Note: the PDK is modified. The flow below ran on IHP SG13G2 with a modified .lib file, in which the cells' delays, pin capacitances and power were randomly rescaled. The results are therefore not those of the original IHP SG13G2. The other PDK files (.lef, .gds, wire RC) are unchanged.

### config.mk
export PLATFORM = ihp-sg13g2
export DESIGN_NAME = bitrev_perm_ctrl_flat
export DESIGN_NICKNAME = d
export VERILOG_FILES = /design/src/rtl/bitrev_perm_ctrl_if.sv /design/src/rtl/bitrev_perm_ctrl.sv /design/src/flat_wrapper.sv
export SDC_FILE = /design/constraint.sdc
export NUM_CORES = 1
export LEC_CHECK = 0
export BUFFER_PORTS_ARGS = -buffer_cell sg13g2_buf_4
export CAP_MARGIN = 10
export CORE_MARGIN = 18
export CORE_UTILIZATION = 35
export CTS_CLUSTER_SIZE = 4
export DETAILED_ROUTE_END_ITERATION = 7
export LIB_FILES = /design/modified/sg13g2_stdcell_typ_1p20V_25C.lib
export PLACE_DENSITY_LB_ADDON = 0.08
export SYNTH_ARGS = -nofsm -noshare
export SYNTH_HDL_FRONTEND = slang
export SYNTH_SLANG_ARGS = --single-unit
### constraint.sdc
create_clock -name clk -period 2.5 [get_ports clk]
set_input_delay 0.5 -clock clk [delete_from_list [all_inputs] [get_ports clk]]
set_output_delay 0.5 -clock clk [all_outputs]
set_load 0.01 [all_outputs]
### src/rtl/bitrev_perm_ctrl_if.sv
`default_nettype none
// ============================================================================
// Module   : bitrev_perm_ctrl_if
// Brief    : (src, dst) permutation-pair valid/ready channel
// Revision : 1.0
// ============================================================================
interface bitrev_perm_ctrl_if #(
  parameter int D_WIDTH = 12
);
  logic               pair_valid;
  logic               pair_ready;
  logic [D_WIDTH-1:0] pair_src;
  logic [D_WIDTH-1:0] pair_dst;

  modport master (
    output pair_valid,
    output pair_src,
    output pair_dst,
    input  pair_ready
  );

  modport slave (
    input  pair_valid,
    input  pair_src,
    input  pair_dst,
    output pair_ready
  );
endinterface
`default_nettype wire

### src/rtl/bitrev_perm_ctrl.sv
`default_nettype none
// ============================================================================
// Module   : bitrev_perm_ctrl
// Brief    : Sweeps a bit-reversal unit over 2^W indices, emitting (src, dst)
//            permutation pairs; optional swap-only mode emits each swap once.
// Revision : 1.0
// ============================================================================
module bitrev_perm_ctrl #(
  parameter int D_WIDTH  = 12,
  parameter int RADIX_K1 = 2
) (
  input  wire logic               clk,
  input  wire logic               rst,
  input  wire logic               start,
  input  wire logic [2:0]         cfg_l,
  input  wire logic               swap_only,
  output logic                    busy,
  output logic                    done,
  output logic                    cfg_err,
  output logic [D_WIDTH-1:0]      br_idx,
  output logic                    br_enable,
  output logic [2:0]              br_l,
  input  wire logic [D_WIDTH-1:0] br_out,
  bitrev_perm_ctrl_if.master      pair,
  output logic [D_WIDTH:0]        pair_count
);

  typedef enum logic [1:0] {
    ST_IDLE = 2'd0,
    ST_RUN  = 2'd1,
    ST_DONE = 2'd2
  } state_t;

  state_t             state_q, state_d;
  logic [D_WIDTH:0]   cnt_q, cnt_d;
  logic               s1_v_q, s1_v_d;
  logic [D_WIDTH-1:0] s1_src_q, s1_src_d;
  logic [2:0]         l_q, l_d;
  logic               swap_q, swap_d;
  logic               busy_q, busy_d;
  logic               done_q, done_d;
  logic               cfg_err_q, cfg_err_d;
  logic [D_WIDTH:0]   pair_count_q, pair_count_d;

  logic [31:0]        req_w;
  logic               cfg_ok;
  logic [31:0]        run_w;
  logic [D_WIDTH:0]   n_idx;
  logic               cnt_lt_n;
  logic               pair_valid_w;
  logic               stall;

  always_comb begin
    req_w    = 32'(RADIX_K1) * 32'(cfg_l);
    cfg_ok   = (cfg_l != 3'd0) && (req_w <= 32'(D_WIDTH));
    run_w    = 32'(RADIX_K1) * 32'(l_q);
    n_idx    = {{D_WIDTH{1'b0}}, 1'b1} << run_w;
    cnt_lt_n = cnt_q < n_idx;
  end

  // br_out always holds the result for s1_src, so the pair is formed directly from it
  always_comb begin
    pair_valid_w    = s1_v_q && (!swap_q || (s1_src_q < br_out));
    stall           = pair_valid_w && !pair.pair_ready;
    pair.pair_valid = pair_valid_w;
    pair.pair_src   = s1_src_q;
    pair.pair_dst   = br_out;
  end

  // Re-issuing s1_src during a stall keeps the registered unit output frozen
  always_comb begin
    br_enable = 1'b0;
    br_idx    = '0;
    if (state_q == ST_RUN) begin
      if (stall) begin
        br_enable = 1'b1;
        br_idx    = s1_src_q;
      end else if (cnt_lt_n) begin
        br_enable = 1'b1;
        br_idx    = cnt_q[D_WIDTH-1:0];
      end
    end
  end

  always_comb begin
    state_d      = state_q;
    cnt_d        = cnt_q;
    s1_v_d       = s1_v_q;
    s1_src_d     = s1_src_q;
    l_d          = l_q;
    swap_d       = swap_q;
    busy_d       = busy_q;
    done_d       = 1'b0;
    cfg_err_d    = 1'b0;
    pair_count_d = pair_count_q;

    if (pair_valid_w && pair.pair_ready) begin
      pair_count_d = pair_count_q + 1'b1;
    end

    case (state_q)
      ST_IDLE: begin
        if (start) begin
          if (cfg_ok) begin
            l_d          = cfg_l;
            swap_d       = swap_only;
            cnt_d        = '0;
            s1_v_d       = 1'b0;
            pair_count_d = '0;
            busy_d       = 1'b1;
            state_d      = ST_RUN;
          end else begin
            cfg_err_d = 1'b1;
          end
        end
      end
      ST_RUN: begin
        if (!stall) begin
          if (cnt_lt_n) begin
            s1_src_d = cnt_q[D_WIDTH-1:0];
            s1_v_d   = 1'b1;
            cnt_d    = cnt_q + 1'b1;
          end else begin
            s1_v_d  = 1'b0;
            busy_d  = 1'b0;
            done_d  = 1'b1;
            state_d = ST_DONE;
          end
        end
      end
      ST_DONE: begin
        state_d = ST_IDLE;
      end
      default: begin
        state_d = ST_IDLE;
        busy_d  = 1'b0;
        s1_v_d  = 1'b0;
      end
    endcase
  end

  always_ff @(posedge clk) begin
    if (rst) begin
      state_q      <= ST_IDLE;
      cnt_q        <= '0;
      s1_v_q       <= 1'b0;
      s1_src_q     <= '0;
      l_q          <= 3'd0;
      swap_q       <= 1'b0;
      busy_q       <= 1'b0;
      done_q       <= 1'b0;
      cfg_err_q    <= 1'b0;
      pair_count_q <= '0;
    end else begin
      state_q      <= state_d;
      cnt_q        <= cnt_d;
      s1_v_q       <= s1_v_d;
      s1_src_q     <= s1_src_d;
      l_q          <= l_d;
      swap_q       <= swap_d;
      busy_q       <= busy_d;
      done_q       <= done_d;
      cfg_err_q    <= cfg_err_d;
      pair_count_q <= pair_count_d;
    end
  end

  assign busy       = busy_q;
  assign done       = done_q;
  assign cfg_err    = cfg_err_q;
  assign br_l       = l_q;
  assign pair_count = pair_count_q;

endmodule
`default_nettype wire

### src/flat_wrapper.sv
// flat-port wrapper written by rule: the top's interface ports become plain ports
module bitrev_perm_ctrl_flat 
#(
  parameter int D_WIDTH  = 12,
  parameter int RADIX_K1 = 2
)
  (clk, rst, start, cfg_l, swap_only, busy, done, cfg_err, br_idx, br_enable, br_l, br_out, pair_count, pair_pair_valid, pair_pair_src, pair_pair_dst, pair_pair_ready);
  bitrev_perm_ctrl_if #(.D_WIDTH(D_WIDTH)) pair_i ();
  input  wire logic clk;
  input  wire logic rst;
  input  wire logic start;
  input  wire logic [2:0] cfg_l;
  input  wire logic swap_only;
  output logic busy;
  output logic done;
  output logic cfg_err;
  output logic [D_WIDTH-1:0] br_idx;
  output logic br_enable;
  output logic [2:0] br_l;
  input  wire logic [D_WIDTH-1:0] br_out;
  output logic [D_WIDTH:0] pair_count;
  output wire logic [$bits(pair_i.pair_valid)-1:0] pair_pair_valid;
  output wire logic [$bits(pair_i.pair_src)-1:0] pair_pair_src;
  output wire logic [$bits(pair_i.pair_dst)-1:0] pair_pair_dst;
  input wire logic [$bits(pair_i.pair_ready)-1:0] pair_pair_ready;
  assign pair_pair_valid = pair_i.pair_valid;
  assign pair_pair_src = pair_i.pair_src;
  assign pair_pair_dst = pair_i.pair_dst;
  assign pair_i.pair_ready = pair_pair_ready;
  bitrev_perm_ctrl #(.D_WIDTH(D_WIDTH), .RADIX_K1(RADIX_K1)) u_core (.clk(clk), .rst(rst), .start(start), .cfg_l(cfg_l), .swap_only(swap_only), .busy(busy), .done(done), .cfg_err(cfg_err), .br_idx(br_idx), .br_enable(br_enable), .br_l(br_l), .br_out(br_out), .pair(pair_i), .pair_count(pair_count));
endmodule
### ihp-sg13g2_excerpts/config.mk
# Excerpt of ihp-sg13g2/config.mk
# The design's config.mk overrides what is set with ?=.
export DONT_USE_CELLS += \
sg13g2_lgcp_1 \
sg13g2_sighold \
sg13g2_slgcp_1 \
sg13g2_dfrbp_2
export IO_PLACER_V ?= Metal2
export IO_PLACER_H ?= Metal3
export MIN_ROUTING_LAYER    ?= Metal2
export MAX_ROUTING_LAYER    ?= Metal5
### ihp-sg13g2_excerpts/tech.lef
# Excerpt of ihp-sg13g2/lef/sg13g2_tech.lef
LAYER Metal2
  TYPE ROUTING ;
  DIRECTION VERTICAL ;
  PITCH 0.48 ;
  WIDTH 0.20 ;
END Metal2
LAYER Metal3
  TYPE ROUTING ;
  DIRECTION HORIZONTAL ;
  PITCH 0.42 ;
  WIDTH 0.20 ;
END Metal3
LAYER Metal4
  TYPE ROUTING ;
  DIRECTION VERTICAL ;
  PITCH 0.48 ;
  WIDTH 0.20 ;
END Metal4
LAYER Metal5
  TYPE ROUTING ;
  DIRECTION HORIZONTAL ;
  PITCH 0.42 ;
  WIDTH 0.20 ;
END Metal5
# Excerpt of ihp-sg13g2/lef/sg13g2_stdcell.lef
SITE CoreSite
  CLASS CORE ;
  SIZE 0.48 BY 3.78 ;
END CoreSite
### ihp-sg13g2_excerpts/setRC.tcl
# Excerpt of ihp-sg13g2/setRC.tcl
# Resistance in kohm and capacitance in pF, per um of wire. Final timing uses extracted values instead.
set_layer_rc -layer Metal2 -resistance 2.53519E-03 -capacitance 1.69121E-04
set_layer_rc -layer Metal3 -resistance 1.54329E-03 -capacitance 1.82832E-04
set_layer_rc -layer Metal4 -resistance 6.31424E-04 -capacitance 1.66454E-04
set_layer_rc -layer Metal5 -resistance 6.84051E-04 -capacitance 8.57431E-05
set_wire_rc -signal -resistance 2.07259E-03 -capacitance 1.73072E-04
set_wire_rc -clock -resistance 2.48603E-03 -capacitance 1.44812E-04
### ihp-sg13g2_excerpts/modified/cells.lib
/* modified .lib: these are not the original PDK's values */
/* Excerpt of the modified library that the flow read. Cells: for some kinds of gate, the type with
   the most total area after synthesis of the first run. Some cells of the worst setup path after
   layout of the first run are included. Delay tables are given for some arcs of that path, cut to
   the rows and columns near its slews and loads. Of an arc's conditions, only those that set its
   delay on the path are kept. Further tables are examples, with their first few index points only.
   Everything else is left out. */
/* /design/modified/sg13g2_stdcell_typ_1p20V_25C.lib (modified) */
library (sg13g2_stdcell_typ_1p20V_25C) {
  delay_model : table_lookup;
  capacitive_load_unit (1,pf);
  leakage_power_unit : "1pW";
  time_unit : "1ns";
  voltage_unit : "1V";
  nom_voltage : 1.2;
  power_lut_template (POWER_7x7ds1) {
    variable_1 : input_transition_time;
    variable_2 : total_output_net_capacitance;
  }
  lu_table_template (TIMING_DELAY_7x7ds1) {
    variable_1 : input_net_transition;
    variable_2 : total_output_net_capacitance;
  }
  power_lut_template (passive_POWER_7x1ds1) {
    variable_1 : input_transition_time;
  }
  cell (sg13g2_a21oi_1) {
    area : 9.072;
    cell_leakage_power : 128.214;
    pin (Y) {
      direction : "output";
      function : "!((A1*A2)+B1)";
      max_capacitance : 0.3;
    }
    pin (A1) {
      direction : "input";
      capacitance : 0.00355643;
    }
    pin (A2) {
      direction : "input";
      capacitance : 0.0035984;
    }
    pin (B1) {
      direction : "input";
      capacitance : 0.00339638;
    }
  }
  cell (sg13g2_a221oi_1) {
    area : 14.5152;
    pin (Y) {
      direction : "output";
      function : "!((A1*A2)+(B1*B2)+C1)";
      max_capacitance : 0.3;
      timing () {
        related_pin : "A2";
        timing_sense : negative_unate;
        timing_type : combinational;
        when : "(A1 * B1 * !B2 * !C1)";
        cell_rise (TIMING_DELAY_7x7ds1) {
          index_1 ("0.0186, 0.0966");
          index_2 ("0.001, 0.0234");
          values ( \
            "0.128111, 0.343741", \
            "0.160799, 0.377787" \
          );
        }
      }
    }
    pin (A1) {
      direction : "input";
      capacitance : 0.00350053;
    }
    pin (A2) {
      direction : "input";
      capacitance : 0.00354291;
    }
    pin (B1) {
      direction : "input";
      capacitance : 0.00345095;
    }
    pin (B2) {
      direction : "input";
      capacitance : 0.0035643;
    }
    pin (C1) {
      direction : "input";
      capacitance : 0.00336996;
    }
  }
  cell (sg13g2_and2_1) {
    area : 9.072;
    cell_leakage_power : 123.849;
    pin (X) {
      direction : "output";
      function : "(A*B)";
      max_capacitance : 0.3;
      timing () {
        related_pin : "A";
        timing_sense : positive_unate;
        timing_type : combinational;
        cell_rise (TIMING_DELAY_7x7ds1) {
          index_1 ("0.0186, 0.0966, 0.174");
          index_2 ("0.001, 0.0234");
          values ( \
            "0.0735902, 0.149941", \
            "0.109321, 0.186752", \
            "0.132768, 0.211116" \
          );
        }
      }
    }
    pin (A) {
      direction : "input";
      capacitance : 0.00231373;
    }
    pin (B) {
      direction : "input";
      capacitance : 0.00230787;
    }
  }
  cell (sg13g2_buf_1) {
    area : 7.2576;
    cell_leakage_power : 88.2536;
    pin (X) {
      direction : "output";
      function : "A";
      max_capacitance : 0.3;
    }
    pin (A) {
      direction : "input";
      capacitance : 0.00199178;
    }
  }
  cell (sg13g2_buf_4) {
    area : 14.5152;
    pin (X) {
      direction : "output";
      function : "A";
      max_capacitance : 1.2;
      timing () {
        related_pin : "A";
        timing_sense : positive_unate;
        timing_type : combinational;
        cell_rise (TIMING_DELAY_7x7ds1) {
          index_1 ("0.0186, 0.0966, 0.174");
          index_2 ("0.001, 0.0936");
          values ( \
            "0.077949, 0.161119", \
            "0.123818, 0.208289", \
            "0.156276, 0.243467" \
          );
        }
      }
    }
    pin (A) {
      direction : "input";
      capacitance : 0.00325789;
    }
  }
  cell (sg13g2_dfrbpq_1) {
    area : 48.9888;
    cell_leakage_power : 408.413;
    pin (Q) {
      direction : "output";
      function : "IQ";
      max_capacitance : 0.3;
    }
    pin (CLK) {
      direction : "input";
      capacitance : 0.00301895;
      internal_power () {
        rise_power (passive_POWER_7x1ds1) {
          index_1 ("0.0186, 0.0966");
          values ( \
            "0.00662808, 0.0063963" \
          );
        }
      }
    }
    pin (D) {
      direction : "input";
      capacitance : 0.00154739;
    }
    pin (RESET_B) {
      direction : "input";
      capacitance : 0.00554446;
    }
    ff (IQ,IQN) {
      clear : "RESET_B'";
      clocked_on : "CLK";
      next_state : "D";
    }
  }
  cell (sg13g2_dfrbpq_2) {
    area : 50.8032;
    pin (Q) {
      direction : "output";
      function : "IQ";
      max_capacitance : 0.6;
      timing () {
        related_pin : "CLK";
        timing_sense : non_unate;
        timing_type : rising_edge;
        cell_fall (TIMING_DELAY_7x7ds1) {
          index_1 ("0.0186, 0.0966, 0.174");
          index_2 ("0.001, 0.0468");
          values ( \
            "0.215167, 0.295628", \
            "0.263641, 0.344009", \
            "0.296298, 0.376659" \
          );
        }
      }
    }
    pin (CLK) {
      direction : "input";
      capacitance : 0.00302918;
    }
    pin (D) {
      direction : "input";
      capacitance : 0.00155138;
    }
    pin (RESET_B) {
      direction : "input";
      capacitance : 0.00559248;
    }
    ff (IQ,IQN) {
      clear : "RESET_B'";
      clocked_on : "CLK";
      next_state : "D";
    }
  }
  cell (sg13g2_inv_1) {
    area : 5.4432;
    cell_leakage_power : 33.3917;
    pin (Y) {
      direction : "output";
      function : "!(A)";
      max_capacitance : 0.3;
      timing () {
        related_pin : "A";
        timing_sense : negative_unate;
        timing_type : combinational;
        cell_rise (TIMING_DELAY_7x7ds1) {
          index_1 ("0.0186, 0.0966, 0.174");
          index_2 ("0.001, 0.0234");
          values ( \
            "0.0230325, 0.0950845", \
            "0.0446134, 0.142664", \
            "0.0553944, 0.180354" \
          );
        }
      }
    }
    pin (A) {
      direction : "input";
      capacitance : 0.00329757;
    }
  }
  cell (sg13g2_mux2_1) {
    area : 18.144;
    cell_leakage_power : 167.511;
    pin (X) {
      direction : "output";
      function : "(!S*A0)+(S*A1)";
      max_capacitance : 0.3;
      timing () {
        related_pin : "A0";
        timing_sense : positive_unate;
        timing_type : combinational;
        cell_rise (TIMING_DELAY_7x7ds1) {
          index_1 ("0.0186, 0.0966");
          index_2 ("0.001, 0.0234");
          values ( \
            "0.0668757, 0.126655", \
            "0.0969375, 0.156998" \
          );
        }
      }
    }
    pin (A0) {
      direction : "input";
      capacitance : 0.00219663;
    }
    pin (A1) {
      direction : "input";
      capacitance : 0.00227884;
    }
    pin (S) {
      direction : "input";
      capacitance : 0.00398974;
    }
  }
  cell (sg13g2_nand3_1) {
    area : 9.072;
    cell_leakage_power : 53.1827;
    pin (Y) {
      direction : "output";
      function : "!(A*B*C)";
      max_capacitance : 0.3;
      timing () {
        related_pin : "C";
        timing_sense : negative_unate;
        timing_type : combinational;
        cell_fall (TIMING_DELAY_7x7ds1) {
          index_1 ("0.0186, 0.0966, 0.174");
          index_2 ("0.001, 0.0234");
          values ( \
            "0.0685813, 0.231016", \
            "0.0994715, 0.268516", \
            "0.119867, 0.30022" \
          );
        }
      }
      internal_power () {
        related_pin : "C";
        rise_power (POWER_7x7ds1) {
          index_1 ("0.0186, 0.0966, 0.174");
          index_2 ("0.001, 0.0234");
          values ( \
            "0.0021421, 0.00215296", \
            "0.00194873, 0.00205578", \
            "0.00200327, 0.0020044" \
          );
        }
      }
    }
    pin (A) {
      direction : "input";
      capacitance : 0.00316775;
    }
    pin (B) {
      direction : "input";
      capacitance : 0.00331044;
    }
    pin (C) {
      direction : "input";
      capacitance : 0.00327709;
    }
  }
  cell (sg13g2_nor3_1) {
    area : 9.072;
    cell_leakage_power : 83.674;
    pin (Y) {
      direction : "output";
      function : "!(A+B+C)";
      max_capacitance : 0.3;
    }
    pin (A) {
      direction : "input";
      capacitance : 0.00292065;
    }
    pin (B) {
      direction : "input";
      capacitance : 0.00293159;
    }
    pin (C) {
      direction : "input";
      capacitance : 0.0028118;
    }
  }
  cell (sg13g2_nor4_2) {
    area : 21.7728;
    pin (Y) {
      direction : "output";
      function : "!(A+B+C+D)";
      max_capacitance : 0.6;
      timing () {
        related_pin : "A";
        timing_sense : negative_unate;
        timing_type : combinational;
        cell_rise (TIMING_DELAY_7x7ds1) {
          index_1 ("0.0186, 0.0966");
          index_2 ("0.001, 0.0468");
          values ( \
            "0.145677, 0.505809", \
            "0.179025, 0.539877" \
          );
        }
      }
    }
    pin (A) {
      direction : "input";
      capacitance : 0.00558611;
    }
    pin (B) {
      direction : "input";
      capacitance : 0.00554565;
    }
    pin (C) {
      direction : "input";
      capacitance : 0.0055019;
    }
    pin (D) {
      direction : "input";
      capacitance : 0.00536795;
    }
  }
  cell (sg13g2_o21ai_1) {
    area : 9.072;
    cell_leakage_power : 93.7136;
    pin (Y) {
      direction : "output";
      function : "!((A1+A2)*B1)";
      max_capacitance : 0.3;
      timing () {
        related_pin : "B1";
        timing_sense : negative_unate;
        timing_type : combinational;
        when : "(!A1 * A2)";
        cell_rise (TIMING_DELAY_7x7ds1) {
          index_1 ("0.0966, 0.174, 0.3294");
          index_2 ("0.001, 0.0234, 0.039");
          values ( \
            "0.0629899, 0.185543, 0.252858", \
            "0.0787655, 0.231147, 0.303976", \
            "0.101124, 0.304386, 0.393034" \
          );
        }
      }
      internal_power () {
        related_pin : "B1";
        rise_power (POWER_7x7ds1) {
          index_1 ("0.0186, 0.0966, 0.174");
          index_2 ("0.001, 0.0234");
          values ( \
            "0.000845809, 0.0011023", \
            "0.000769212, 0.00098442", \
            "0.000843266, 0.000912174" \
          );
        }
      }
    }
    pin (A1) {
      direction : "input";
      capacitance : 0.00377614;
    }
    pin (A2) {
      direction : "input";
      capacitance : 0.00374147;
    }
    pin (B1) {
      direction : "input";
      capacitance : 0.00359479;
    }
  }
  cell (sg13g2_or3_1) {
    area : 12.7008;
    cell_leakage_power : 120.704;
    pin (X) {
      direction : "output";
      function : "(A+B+C)";
      max_capacitance : 0.3;
      timing () {
        related_pin : "A";
        timing_sense : positive_unate;
        timing_type : combinational;
        cell_rise (TIMING_DELAY_7x7ds1) {
          index_1 ("0.0186, 0.0966, 0.174");
          index_2 ("0.001, 0.0234, 0.039");
          values ( \
            "0.0568096, 0.116333, 0.154798", \
            "0.092789, 0.15266, 0.191089", \
            "0.11725, 0.178082, 0.216478" \
          );
        }
      }
    }
    pin (A) {
      direction : "input";
      capacitance : 0.00243858;
    }
    pin (B) {
      direction : "input";
      capacitance : 0.00237597;
    }
    pin (C) {
      direction : "input";
      capacitance : 0.0022589;
    }
  }
  cell (sg13g2_tiehi) {
    area : 7.2576;
    cell_leakage_power : 31.3557;
    pin (L_HI) {
      direction : "output";
      function : "1";
    }
  }
  cell (sg13g2_xnor2_1) {
    area : 14.5152;
    cell_leakage_power : 132.442;
    pin (Y) {
      direction : "output";
      function : "!(A^B)";
      max_capacitance : 0.3;
      timing () {
        related_pin : "A";
        timing_sense : non_unate;
        timing_type : combinational;
        cell_rise (TIMING_DELAY_7x7ds1) {
          index_1 ("0.0186, 0.0966");
          index_2 ("0.001, 0.0234");
          values ( \
            "0.0712589, 0.244204", \
            "0.107339, 0.286344" \
          );
        }
      }
    }
    pin (A) {
      direction : "input";
      capacitance : 0.00460987;
    }
    pin (B) {
      direction : "input";
      capacitance : 0.00417241;
    }
  }
}
(results with the modified .lib)
After elaboration in Yosys (flattened, before gate mapping)
Cells that the tools add are included.
{"block": "totals", "ff_bits": 48, "input_bits": 20, "wordCells": 77}
{"block": "classes", "n_addsub": 2, "n_lt_le_gt_ge": 3, "eq_ne": 7, "shifts": 1, "n_mux": 31, "bitwise": 5, "n_reduce_logical": 18}
{"cell": "2-to-1 mux 13 bit", "n": 8}
{"cell": "2-to-1 mux 12 bit", "n": 3}
{"cell": "adder 13 x 1 -> 13 bit, second input constant", "n": 2}
{"cell": "one-hot mux 13 bit (2 select lines)", "n": 1}
{"cell": "< comparator 13 bit", "n": 1}
{"cell": "left shift 1 x 4 -> 13 bit, first input constant", "n": 1}
{"cell": "< comparator 12 bit", "n": 1}
{"cell": "2-to-1 mux 1 bit", "n": 12}
{"cell": "AND reduction 5 bit", "n": 2}
{"cell": "2-to-1 mux 2 bit", "n": 4}
{"cell": "AND reduction 4 bit", "n": 2}
{"cell": "inequality test 2 bit, second input constant", "n": 3}
{"cell": "one-hot mux 1 bit (3 select lines)", "n": 2}
{"cell": "AND reduction 3 bit", "n": 2}
{"cell": "OR reduction 3 bit", "n": 2}
{"cell": "NOT 1 bit", "n": 5}
{"cell": "less-or-equal comparator 4 bit, second input constant", "n": 1}
{"cell": "logical AND 1 bit", "n": 4}
{"cell": "inequality test 2 x 1 -> 1 bit, second input constant", "n": 2}
{"cell": "one-hot mux 2 bit (2 select lines)", "n": 1}
{"cell": "nonzero test 3 bit", "n": 1}
{"cell": "== test 2 x 1 -> 1 bit, second input constant", "n": 1}
{"cell": "== test 2 bit, second input constant", "n": 1}
{"cell": "logical NOT 1 bit", "n": 2}
{"cell": "other kinds (3)", "n": 3}

Logic depth before layout (Yosys ltp)
Gate-level depths: netlist of the first run.
{"block": "logic_depth", "ltp_word": 8, "depth_mapped": 10, "depth_no_buf": 7}

Worst setup path after synthesis of the first run
No wires, ideal clock.
{"block": "synth_timing", "kind": "input-to-output", "startpoint": "input br_out[3]", "endpoint": "output br_idx[10]", "t_arrival_ns": 1.861, "required_time_ns": 2.000, "setup_slack_ns": 0.139, "stages": 9, "path_buffers": 2, "path_cell_list": "nor2b_1 o21ai_1 a221oi_1 a221oi_1 buf_2 nor3_2 nand2_2 buf_4 o21ai_1"}
{"block": "synth_between", "elab_chain_len": 6}
{"item": "start: declaration", "line": "flat_wrapper.sv:20", "text": "input wire logic [D_WIDTH-1:0] br_out;"}
{"item": "< comparator 12 bit", "line": "bitrev_perm_ctrl.sv:63", "text": "pair_valid_w = s1_v_q && (!swap_q || (s1_src_q < br_out));"}
{"item": "logical OR 1 bit", "line": "bitrev_perm_ctrl.sv:63"}
{"item": "logical AND 1 bit", "line": "bitrev_perm_ctrl.sv:63"}
{"item": "logical AND 1 bit", "line": "bitrev_perm_ctrl.sv:64", "text": "stall = pair_valid_w && !pair.pair_ready;"}
{"item": "2-to-1 mux 12 bit", "line": "bitrev_perm_ctrl.sv:75", "text": "if (stall) begin"}
{"item": "2-to-1 mux 12 bit", "line": "bitrev_perm_ctrl.sv:74", "text": "if (state_q == ST_RUN) begin"}
{"item": "end: declaration", "line": "flat_wrapper.sv:17", "text": "output logic [D_WIDTH-1:0] br_idx;"}
Every way passes these cells.

Final worst setup path of the first run
{"block": "layout_timing", "startpoint": "register u_core.cnt_q[2]", "endpoint": "output br_idx[8]"}
{"block": "layout_between", "elab_chain_len": 4}
{"item": "start: declaration", "line": "bitrev_perm_ctrl.sv:35", "text": "logic [D_WIDTH:0] cnt_q, cnt_d;"}
{"item": "start signal: assignment", "line": "bitrev_perm_ctrl.sv:156", "text": "cnt_q <= cnt_d;"}
{"item": "< comparator 13 bit", "line": "bitrev_perm_ctrl.sv:58", "text": "cnt_lt_n = cnt_q < n_idx;"}
{"item": "2-to-1 mux 12 bit", "line": "bitrev_perm_ctrl.sv:78", "text": "end else if (cnt_lt_n) begin"}
{"item": "2-to-1 mux 12 bit", "line": "bitrev_perm_ctrl.sv:75"}
{"item": "2-to-1 mux 12 bit", "line": "bitrev_perm_ctrl.sv:74"}
Every way passes these cells.

Cells and area after synthesis of the first run, for the excerpt's cell types
{"cell_type": "dfrbpq_1", "n": 48, "area_um2": 2351.5}
{"cell_type": "o21ai_1", "n": 45, "area_um2": 408.2}
{"cell_type": "nand3_1", "n": 31, "area_um2": 281.2}
{"cell_type": "a21oi_1", "n": 29, "area_um2": 263.1}
{"cell_type": "nor3_1", "n": 26, "area_um2": 235.9}
{"cell_type": "buf_1", "n": 22, "area_um2": 159.7}
{"cell_type": "xnor2_1", "n": 11, "area_um2": 159.7}
{"cell_type": "inv_1", "n": 28, "area_um2": 152.4}
{"cell_type": "a221oi_1", "n": 10, "area_um2": 145.2}
{"cell_type": "buf_4", "n": 6, "area_um2": 87.1}
{"cell_type": "and2_1", "n": 8, "area_um2": 72.6}
{"cell_type": "mux2_1", "n": 4, "area_um2": 72.6}
{"cell_type": "or3_1", "n": 4, "area_um2": 50.8}
{"cell_type": "nor4_2", "n": 1, "area_um2": 21.8}
{"cell_type": "tiehi", "n": 1, "area_um2": 7.3}
{"cell_type": "types not in the excerpt (19)", "n": 117, "area_um2": 1072.2}
{"cell_type": "total", "n": 391, "area_um2": 5541.1}

Slew, load and delay along the final worst setup path of the first run
Extracted parasitics: loads include the wires, and delays are computed at the effective capacitance, not at the whole load.
{"block": "layout_path_start", "kind": "reg-to-output", "launch_clk_at_ns": 0.2584}
{"cell_type": "dfrbpq_2", "pins": "CLK to Q", "edge_in_out": "rise to fall", "wire_delay_in_ns": 0.0000, "in_slew_ns": 0.0539, "fanout": 2, "load_pF": 0.0165, "arc_delay_ns": 0.2641}
{"cell_type": "nor4_2", "pins": "A to Y", "edge_in_out": "fall to rise", "wire_delay_in_ns": 0.0004, "in_slew_ns": 0.0492, "fanout": 1, "load_pF": 0.0117, "arc_delay_ns": 0.2427}
{"cell_type": "o21ai_1", "pins": "B1 to Y", "edge_in_out": "rise to fall", "wire_delay_in_ns": 0.0003, "in_slew_ns": 0.2049, "fanout": 1, "load_pF": 0.0062, "arc_delay_ns": 0.1238}
{"cell_type": "a221oi_1", "pins": "A2 to Y", "edge_in_out": "fall to rise", "wire_delay_in_ns": 0.0001, "in_slew_ns": 0.0951, "fanout": 2, "load_pF": 0.0099, "arc_delay_ns": 0.2460}
{"cell_type": "o21ai_1", "pins": "A1 to Y", "edge_in_out": "rise to fall", "wire_delay_in_ns": 0.0001, "in_slew_ns": 0.2007, "fanout": 2, "load_pF": 0.0169, "arc_delay_ns": 0.2257}
{"cell_type": "a21oi_2", "pins": "A1 to Y", "edge_in_out": "fall to rise", "wire_delay_in_ns": 0.0003, "in_slew_ns": 0.1670, "fanout": 2, "load_pF": 0.0173, "arc_delay_ns": 0.1456}
{"cell_type": "buf_8", "pins": "A to X", "edge_in_out": "rise to rise", "wire_delay_in_ns": 0.0001, "in_slew_ns": 0.1376, "fanout": 8, "load_pF": 0.0432, "arc_delay_ns": 0.1357}
{"cell_type": "nand3_1", "pins": "C to Y", "edge_in_out": "rise to fall", "wire_delay_in_ns": 0.0014, "in_slew_ns": 0.0423, "fanout": 2, "load_pF": 0.0123, "arc_delay_ns": 0.1607}
{"cell_type": "o21ai_1", "pins": "B1 to Y", "edge_in_out": "fall to rise", "wire_delay_in_ns": 0.0002, "in_slew_ns": 0.1695, "fanout": 1, "load_pF": 0.0078, "arc_delay_ns": 0.1234}
{"cell_type": "buf_4", "pins": "A to X", "edge_in_out": "rise to rise", "wire_delay_in_ns": 0.0001, "in_slew_ns": 0.1398, "fanout": 1, "load_pF": 0.0124, "arc_delay_ns": 0.1525}
{"block": "layout_capture", "t_arrival_ns": 2.0820, "required_time_ns": 2.0000, "setup_slack_ns": -0.0820}

(results with the modified .lib)
==> results of run 1 <==
==> worst paths after layout <==
check                                       end  cells after the start       startpoint
worst max-delay path                  br_idx[8]                      9  u_core.cnt_q[2]
worst min register to register      u_core.busy                      2      u_core.busy
worst min-delay path                u_core.busy                      2      u_core.busy
worst max register to register  u_core.cnt_q[2]                     16  u_core.cnt_q[2]
==> stage by stage <==
stage	util, %	instance area [µm²]	worst slack [ps]
CTS	47.13	7365	-32.57
global route	48.06	7510	-341.0
global placement	45.51	7112	-33.01
floorplan	-	5882	138.6
finish	48.06	7510	-81.97
detailed placement	45.51	7112	-71.98
==> final cells by class <==
type / count / share of cell area [%]
Timing Repair Buffer: 154 / 23.68
Clock buffer: 9 / 1.740
Sequential cell: 48 / 31.41
Tie cell: 48 / 4.639
Multi-Input combinational cell: 279 / 36.51
Inverter: 28 / 2.029
==> routing by layer <==
metal	GRT usage, %	vias up
Metal2	16.00	1428
Metal4	0.2096	2
Metal5	0	-
Metal1	-	1689
Metal3	11.88	56
==> kinds of logic (layout without fill, tap and decap cells) <==
logic type	after synthesis	count (layout)	share of synthesized area [%]
other	1	48	0.1310
flip-flops	48	48	42.44
buffers and inverters	63	191	8.612
AND/OR/NAND/NOR	174	174	28.52
XOR/XNOR	12	12	3.143
AO/OA/AOI/OAI	89	89	15.85
multiplexers	4	4	1.310
==> cell usage after synthesis <==
library cell	instances
dfrbpq_1	48
o21ai_1	45
nand3_1	31
a21oi_1	29
inv_1	28
nor2_1	27
nor3_1	26
nand2_1	23
buf_1	22
nor2b_1	16
nand2b_1	13
xnor2_1	11
a221oi_1	10
and2_1	8
nand4_1	8
nor4_1	8
buf_2	6
buf_4	6
mux2_1	4
or3_1	4
a21o_1	2
a22oi_1	2
nand2_2	2
or4_1	2
a21oi_2	1
and3_1	1
and4_1	1
buf_8	1
nand3b_1	1
nor2_2	1
nor3_2	1
nor4_2	1
tiehi	1
xor2_1	1
==> what timing repair did <==
action                                  in CTS  in global routing
pin swaps                                    6                 16
endpoints found under the setup margin      13                 37
setup buffers                               13                 12
hold buffers                                 0                  0
gates resized for setup                      6                 15
endpoints found under the hold margin        0                  0
==> critical path, stage by stage, from the launching register on <==
cell and delay (ps):
dfrbpq_2 260, nor4_2 240, o21ai_1 120, a221oi_1 250, o21ai_1 230, a21oi_2 150
buf_8 140, nand3_1 160, o21ai_1 120, buf_4 150
==> registers in the layout, summed over array words and instances, names as in the netlist <==
name / flops
u_core.br_l: 3
u_core.busy: 1
u_core.cfg_err: 1
u_core.cnt_q: 13
u_core.done: 1
u_core.pair.pair_src: 12
u_core.pair_count: 13
u_core.s1_v_q: 1
u_core.state_q: 2
u_core.swap_q: 1
==> power breakdown <==
| group | total (mW) | switching, mW | internal, mW |
|---|---|---|---|
| Sequential | 0.641 | 0.00967 | 0.631 |
| Combinational | 0.221 | 0.130 | 0.0912 |
| Clock | 0.302 | 0.185 | 0.117 |
| Total | 1.16 | 0.324 | 0.839 |
==> reports/results.tsv, run 1 <==
stage	metric	value	unit
status	outcome	finished, violations left	
status	violations	negative setup slack	
synthesis	synth_cell_types	34	
final_layout	drive_gt1_share	19.79	%
drt	wl_metal3	6.494	mm
grt	gr-total-overflow	0	
drt	ant_nets	0	
synthesis	synth_seq_cells	48	
synthesis	netlist_area	5541	µm²
placement	dp_hpwl	10.24	mm
sta	timing.final.crit_share	103.3	%
synthesis	postSynthAreaPerCell	14.17	µm²
sta	rsz0062_at_grt	yes	
sta	drv_fanout	0	
drt	drt-initial-drc-count	164	
sta	setup_tns	-328.2	ps
job	max_cap_viol_count	0	
final_layout	nFillCells	964	
pwr	p_leak	319.3	nW
sta	clock_skew	8.878	ps
pwr	power	1.164	mW
final_layout	diodes	0	
floorplan	taps	0	
floorplan	fp.dieH	161.8	µm
cts	insertion_delay	260	ps
floorplan	die_width	161.8	µm
floorplan	design.portCount	77	
placement	port_buffers	76	
final_layout	final_common_cell	buf_4	
grt	antenna_found_initial	0	
drt	wl_per_cell	23.02	µm
cts	cts_sinks	48	
placement	gp_congestion	0.4815	
sta	fin_ws	-81.97	ps
worst_setup_path	cp-end-kind	output port	
placement	place_inst	534	
drt	routed_wl	13.03	mm
cts	cts_buffers	9	
grt	grt_pass1_vias	3228	
drt	metal2Wirelength	6.271	mm
final_layout	nNetsFinal	588	
grt	grt_first_pass_wirelength	20.65	mm
synthesis	synthCells	391	
drt	wl_metal4	262	µm
worst_setup_path	worstPathArrival	2080	ps
sta	setup_viol	12	
pwr	vdd_drop_max	4.833	mV
floorplan	core-area	15630	µm²
drt	highest_layer	Metal5	
sta	tightest_slew	386.7	ps
synthesis	synth_top_area_share	42.44	%
drt	vias	3175	
drt	viasPerCell	5.610	
final_layout	layout_common_cells	buf_4 (88), buf_1 (67), tiehi (48)	
floorplan	design.die.area	26190	µm²
synthesis	seq_area_frac_synth	42.44	%
synthesis	yosysWarnings	1	
grt	grtUsageTotal	6.905	%
cts	path_clk_slew	50	ps
sta	period_minus_slack	2582	ps
worst_setup_path	crit_path_start_kind	flop	
min_path	hold_path.class	flop to flop	
final_layout	seqCellArea	2359	µm²
drt	firstDrtPassIters	5	
floorplan	start_util	35.46	%
worst_setup_path	reg2reg_slack	180	ps
cts	cts_buffer_depth	2	
floorplan	fp-row-count	33	
sta	maxSlewHeadroom	84.58	%
final_layout	stdcell_count	566	
final_layout	multi_input_area	2742	µm²
grt	grt_max_degree	9	
sta	hold_viol	0	
pwr	power_density	155.0	nW/µm²
cts	cts_tree	built	
cts	clockRootBuffer	buf_4	
synthesis	synth_area_leaders	dfrbpq_1 (42%), o21ai_1 (7.4%), nand3_1 (5.1%), a21oi_1 (4.7%), nor3_1 (4.3%)	
sta	drv_slew	0	
cts	htree_levels	3	
final_layout	area_growth	35.53	%
worst_setup_path	worstPathRequired	2000	ps
drt	remaining_drc_errors	0	
sta	holdWs	402.6	ps
sta	max_clock_freq	387.3	MHz
synthesis	yosys.area.top_type	dfrbpq_1	
worst_setup_path	criticalPathCategory	flop to output port	
worst_setup_path	path_max_fanout	8	
Note: power is estimated with default switching activity, not from simulation.
==> run 2, diff against run 1 <==
--- a/config.mk
+++ b/config.mk
@@ -8,7 +8,7 @@
 export BUFFER_PORTS_ARGS = -buffer_cell sg13g2_buf_4
 export CAP_MARGIN = 10
 export CORE_MARGIN = 18
-export CORE_UTILIZATION = 35
+export CORE_UTILIZATION = 45
 export CTS_CLUSTER_SIZE = 4
 export DETAILED_ROUTE_END_ITERATION = 7
 export LIB_FILES = /design/modified/sg13g2_stdcell_typ_1p20V_25C.lib
(results with the modified .lib)
==> reports/results.tsv, run 2 (synthesized netlist as in run 1, its figures left out) <==
stage	metric	value	unit
placement	port_buffers	76	
sta	clock_skew	12.19	ps
final_layout	fin_area	7591	µm²
sta	period_minus_slack	2532	ps
min_path	min_from	u_core.busy	
floorplan	taps	0	
final_layout	diodes	0	
grt	grt_max_degree	9	
floorplan	fp.dieH	147.0	µm
floorplan	design.portCount	77	
sta	setup_tns	-42.57	ps
drt	routed_wl	13.57	mm
cts	cts_buffers	9	
drt	remaining_drc_errors	0	
grt	grtUsageTotal	8.674	%
grt	grt_pass1_vias	3243	
worst_setup_path	rr_startpoint	u_core.cnt_q[2]	
status	violations	negative setup slack	
worst_setup_path	reg2reg_slack	140	ps
floorplan	design.die.area	21600	µm²
worst_setup_path	cpMostUsedCell	o21ai_1	
cts	insertion_delay	260	ps
job	max_cap_viol_count	0	
floorplan	start_util	45.79	%
worst_setup_path	rr_endpoint	u_core.cnt_q[7]	
drt	wl_per_cell	24.06	µm
placement	gp_congestion	0.4900	
status	outcome	finished, violations left	
cts	htree_levels	3	
min_path	hold_path.class	flop to flop	
pwr	p_leak	200.7	nW
min_path	whs_endpoint	u_core.busy	
worst_setup_path	worstRegToRegCells	16	
cts	path_clk_slew	60	ps
final_layout	area_growth	37.00	%
final_layout	final_common_cell	buf_4	
sta	maxSlewHeadroom	84.12	%
worst_setup_path	worstPathRequired	2000	ps
cts	cts_tree	built	
pwr	power_density	154.1	nW/µm²
drt	ant_nets	0	
final_layout	nNetsFinal	586	
worst_setup_path	crit_path_start_kind	flop	
sta	hold_viol	0	
sta	drv_fanout	0	
sta	timing.final.crit_share	101.3	%
worst_setup_path	path_cells	nor4_2, o21ai_1, a221oi_1, buf_2, o21ai_1, a21oi_2, buf_8, nand3_1, o21ai_1, buf_4	
placement	dp_hpwl	10.60	mm
grt	gr-total-overflow	0	
drt	vias	3254	
sta	rsz0062_at_grt	yes	
final_layout	stdcell_count	564	
min_path	hold_path_depth	2	
drt	viasPerCell	5.770	
placement	place_inst	529	
worst_setup_path	worstPathArrival	2030	ps
worst_setup_path	path_buf_inv	3	
grt	grt_first_pass_wirelength	21.32	mm
worst_setup_path	cp_slowest_stage_delay	260	ps
worst_setup_path	cp-end-kind	output port	
cts	clockRootBuffer	buf_4	
worst_setup_path	path_max_fanout	8	
sta	drv_slew	0	
worst_setup_path	criticalPathCategory	flop to output port	
cts	cts_sinks	48	
floorplan	core-area	12100	µm²
floorplan	fp-row-count	29	
cts	cts_buffer_depth	2	
worst_setup_path	cpMaxStageDelayCell	dfrbpq_2	
sta	tightest_slew	398.2	ps
sta	setup_viol	3	
grt	antenna_found_initial	0	
drt	drt-initial-drc-count	220	
sta	max_clock_freq	394.9	MHz
pwr	vdd_drop_max	5.438	mV
sta	fin_ws	-32.23	ps
placement	post_dp_cell_area	7060	µm²
drt	firstDrtPassIters	5	
final_layout	layout_common_cells	buf_4 (86), buf_1 (58), tiehi (48)	
floorplan	die_width	147.0	µm
worst_setup_path	cp_top_family	compound AO/OA/AOI/OAI gates	
final_layout	drive_gt1_share	24.11	%
[run 2: changes by cell type in the layout (fill, tap and decap cells not counted), sizes merged]
| cell | delta |
|---|---|
| buf | -2 |
[run 2: how the worst max path moves through the flow]
stage	startpoint	endpoint	cells past startpoint
floorplan	br_out[3]	br_idx[10]	9
global placement	br_out[3]	br_idx[5]	10
detailed placement	br_out[3]	br_idx[7]	10
CTS	u_core.cnt_q[3]	br_idx[4]	10
global route	u_core.cnt_q[2]	br_idx[3]	10
finish	u_core.cnt_q[2]	br_idx[3]	10
[run 2: metal layers]
layer | track usage (%) | wire [µm] | up-vias
Metal1 | - | - | 1687
Metal2 | 23.38 | 7369 | 1448
Metal3 | 12.44 | 5497 | 119
Metal4 | 0.3022 | 701 | 0
Metal5 | 0 | 0 | -
[run 2: where the power goes]
part           internal, mW  total (mW)  switching [mW]
combinational        0.0949       0.228           0.133
clock                 0.117       0.298           0.181
sequential            0.632       0.644          0.0114
[run 2: per-stage QoR]
step	util [%]	hold WS, ps	setup slack, ps	power (mW)
CTS	60.60	412.0	-27.10	1.154
floorplan	-	371.9	138.6	0.7583
global route	62.73	411.5	-158.3	1.235
global placement	58.34	386.5	-31.95	0.8342
detailed placement	58.34	394.4	-54.65	0.8375
finish	62.73	410.1	-32.23	1.170
[run 2: final cells by class]
cell class	instances	area, µm²
inverters	28	156.0
flip-flops and latches	48	2371
fillers	671	4511
multi-input cells	279	2791
repair buffers	152	1794
clock buffers	9	130.6
tie cells	48	348.4
[run 2: worst register-to-register path: stages (launching register included)]
cell and delay (ps):
dfrbpq_2 260, nor4_2 240, o21ai_1 120, a221oi_1 190
buf_2 140, buf_1 90, buf_1 80, buf_2 80
buf_1 70, buf_1 80, buf_1 80, buf_1 80
a221oi_1 100, and2_2 180, buf_8 100, nor4_2 190
o21ai_1 120
[run 2: what timing repair did]
item | 4_1_cts | 5_1_grt
resized for setup | 9 | 38
setup buffers | 15 | 17
pin swaps | 6 | 29
setup endpoints to repair | 12 | 36
hold buffers | 0 | 0
==> run 3, diff against run 2 <==
--- a/config.mk
+++ b/config.mk
@@ -13,6 +13,7 @@
 export DETAILED_ROUTE_END_ITERATION = 7
 export LIB_FILES = /design/modified/sg13g2_stdcell_typ_1p20V_25C.lib
 export PLACE_DENSITY_LB_ADDON = 0.08
+export REMOVE_ABC_BUFFERS = 1
 export SYNTH_ARGS = -nofsm -noshare
 export SYNTH_HDL_FRONTEND = slang
 export SYNTH_SLANG_ARGS = --single-unit
(results with the modified .lib)
==> reports/results.tsv, run 3 (synthesized netlist as in run 1, its figures left out) <==
stage	metric	value	unit
status	outcome	finished, violations left	
status	violations	negative setup slack	
final_layout	area_growth	35.43	%
worst_setup_path	cp_slowest_stage_delay	260	ps
drt	routed_wl	13.24	mm
job	max_cap_viol_count	0	
cts	clockRootBuffer	buf_4	
grt	grt_pass1_vias	3254	
worst_setup_path	crit_path_start_kind	flop	
worst_setup_path	rr_startpoint	u_core.pair.pair_src[2]	
sta	hold_viol	0	
drt	vias	3224	
sta	setup_viol	7	
drt	ant_nets	0	
worst_setup_path	path_max_fanout	6	
grt	grtUsageTotal	8.469	%
pwr	vdd_drop_max	2.703	mV
placement	port_buffers	76	
final_layout	nNetsFinal	588	
placement	pre_cts_slack	-107.3	ps
sta	tightest_slew	383.8	ps
drt	remaining_drc_errors	0	
sta	timing.final.crit_share	101.0	%
sta	drv_fanout	0	
sta	period_minus_slack	2525	ps
sta	rsz0062_at_grt	yes	
sta	drv_slew	0	
cts	cts_buffers	9	
pwr	p_leak	200.6	nW
sta	maxSlewHeadroom	84.69	%
floorplan	fp.dieH	147.0	µm
cts	cts_buffer_depth	2	
min_path	whs_endpoint	u_core.swap_q	
drt	drt-initial-drc-count	154	
final_layout	drive_gt1_share	21.20	%
min_path	hold_path.class	flop to flop	
floorplan	die_width	147.0	µm
worst_setup_path	cp_top_family	compound AO/OA/AOI/OAI gates	
cts	htree_levels	3	
sta	fin_ws	-25.23	ps
final_layout	layout_common_cells	buf_4 (85), buf_1 (65), tiehi (48)	
sta	max_clock_freq	396.0	MHz
worst_setup_path	cp-end-kind	output port	
worst_setup_path	path_cells	nor4_2, o21ai_1, a221oi_1, o21ai_1, a21oi_2, buf_8, nand3_1, o21ai_1, buf_4	
final_layout	diodes	0	
cts	cts_sinks	48	
worst_setup_path	worstPathArrival	2030	ps
cts	insertion_delay	260	ps
floorplan	start_util	45.79	%
final_layout	final_common_cell	buf_4	
floorplan	fp-row-count	29	
worst_setup_path	reg2reg_slack	350	ps
drt	viasPerCell	5.696	
worst_setup_path	worstPathRequired	2000	ps
placement	dp_hpwl	10.42	mm
pwr	power	1.143	mW
worst_setup_path	path_buf_inv	2	
floorplan	core-area	12100	µm²
worst_setup_path	criticalPathCategory	flop to output port	
worst_setup_path	cpMaxStageDelayCell	dfrbpq_2	
pwr	power_density	152.4	nW/µm²
drt	firstDrtPassIters	4	
grt	gr-total-overflow	0	
placement	gp_congestion	0.4927	
floorplan	taps	0	
grt	antenna_found_initial	0	
cts	path_clk_slew	50	ps
grt	grt_first_pass_wirelength	20.87	mm
grt	grt_max_degree	9	
cts	cts_tree	built	
floorplan	design.die.area	21600	µm²
worst_setup_path	rr_endpoint	u_core.busy	
floorplan	design.portCount	77	
min_path	min_from	u_core.swap_q	
cts	ctsHoldBuffers	0	
min_path	hold_path_depth	2	
drt	wl_per_cell	23.40	µm
worst_setup_path	worstRegToRegCells	11	
worst_setup_path	cpMostUsedCell	o21ai_1	
sta	clock_skew	7.805	ps
run 3: cell count changes in the layout (fill, tap and decap cells not counted), sizes merged:
cell,previous run,this run
buf,161,163
run 3: worst reg2reg max path, stage delays in order (launching register included):
cell	delay, ps
dfrbpq_2	290
xor2_1	160
a21oi_1	60
a221oi_1	200
a221oi_1	130
buf_2	140
nor3_2	150
buf_1	140
buf_1	190
buf_1	200
o21ai_1	120
a221oi_1	180
run 3: stage by stage:
step	hold slack, ps	cell area, µm²	instances	TNS [ps]	util, %
after floorplan	361.9	5558	403	-13250	-
after global placement	385.6	7160	540	-901.9	59.16
after detailed placement	406.5	7160	540	-877.7	59.16
after CTS	437.8	7423	559	0	61.33
after global routing	427.5	7504	566	-1758	62.01
final	430.4	7504	566	-87.38	62.01
run 3: timing repair:
item | in CTS | in global routing
pin swaps | 10 | 16
setup endpoints to repair | 12 | 14
setup buffers | 10 | 7
gates resized for setup | 9 | 10
run 3: how the worst max path moves through the flow:
| stage | from | to | slack (ps) | depth (start not counted) |
|---|---|---|---|---|
| 6_report | u_core.cnt_q[5] | br_idx[2] | -30 | 9 |
| 5_1_grt | u_core.cnt_q[5] | br_idx[4] | -180 | 9 |
| 4_1_cts | br_out[8] | br_idx[2] | 4 | 11 |
| 3_5_place_dp | br_out[8] | br_idx[2] | -110 | 11 |
| 3_3_place_gp | br_out[8] | br_idx[7] | -110 | 11 |
| 2_1_floorplan | br_out[3] | br_idx[0] | -760 | 7 |
run 3: area by class of cell:
cell class	count	area, µm²
inverters	28	152.4
clock buffers	9	130.6
fillers	679	4598
multi-input cells	279	2742
repair buffers	154	1765
flip-flops and latches	48	2366
tie cells	48	348.4
run 3: where the power goes:
group / internal, mW / switching, mW
clock: 0.117 / 0.178
sequential: 0.632 / 0.0102
combinational: 0.0796 / 0.127
total: 0.828 / 0.315
run 3: metal layers:
metal   vias to the layer above  track usage [%]  routed length [µm]
Metal1                     1700                -                   -
Metal2                     1447            21.01                6591
Metal3                       77            13.58                6123
Metal4                        0           0.2159                 528
Metal5                        -                0                   0
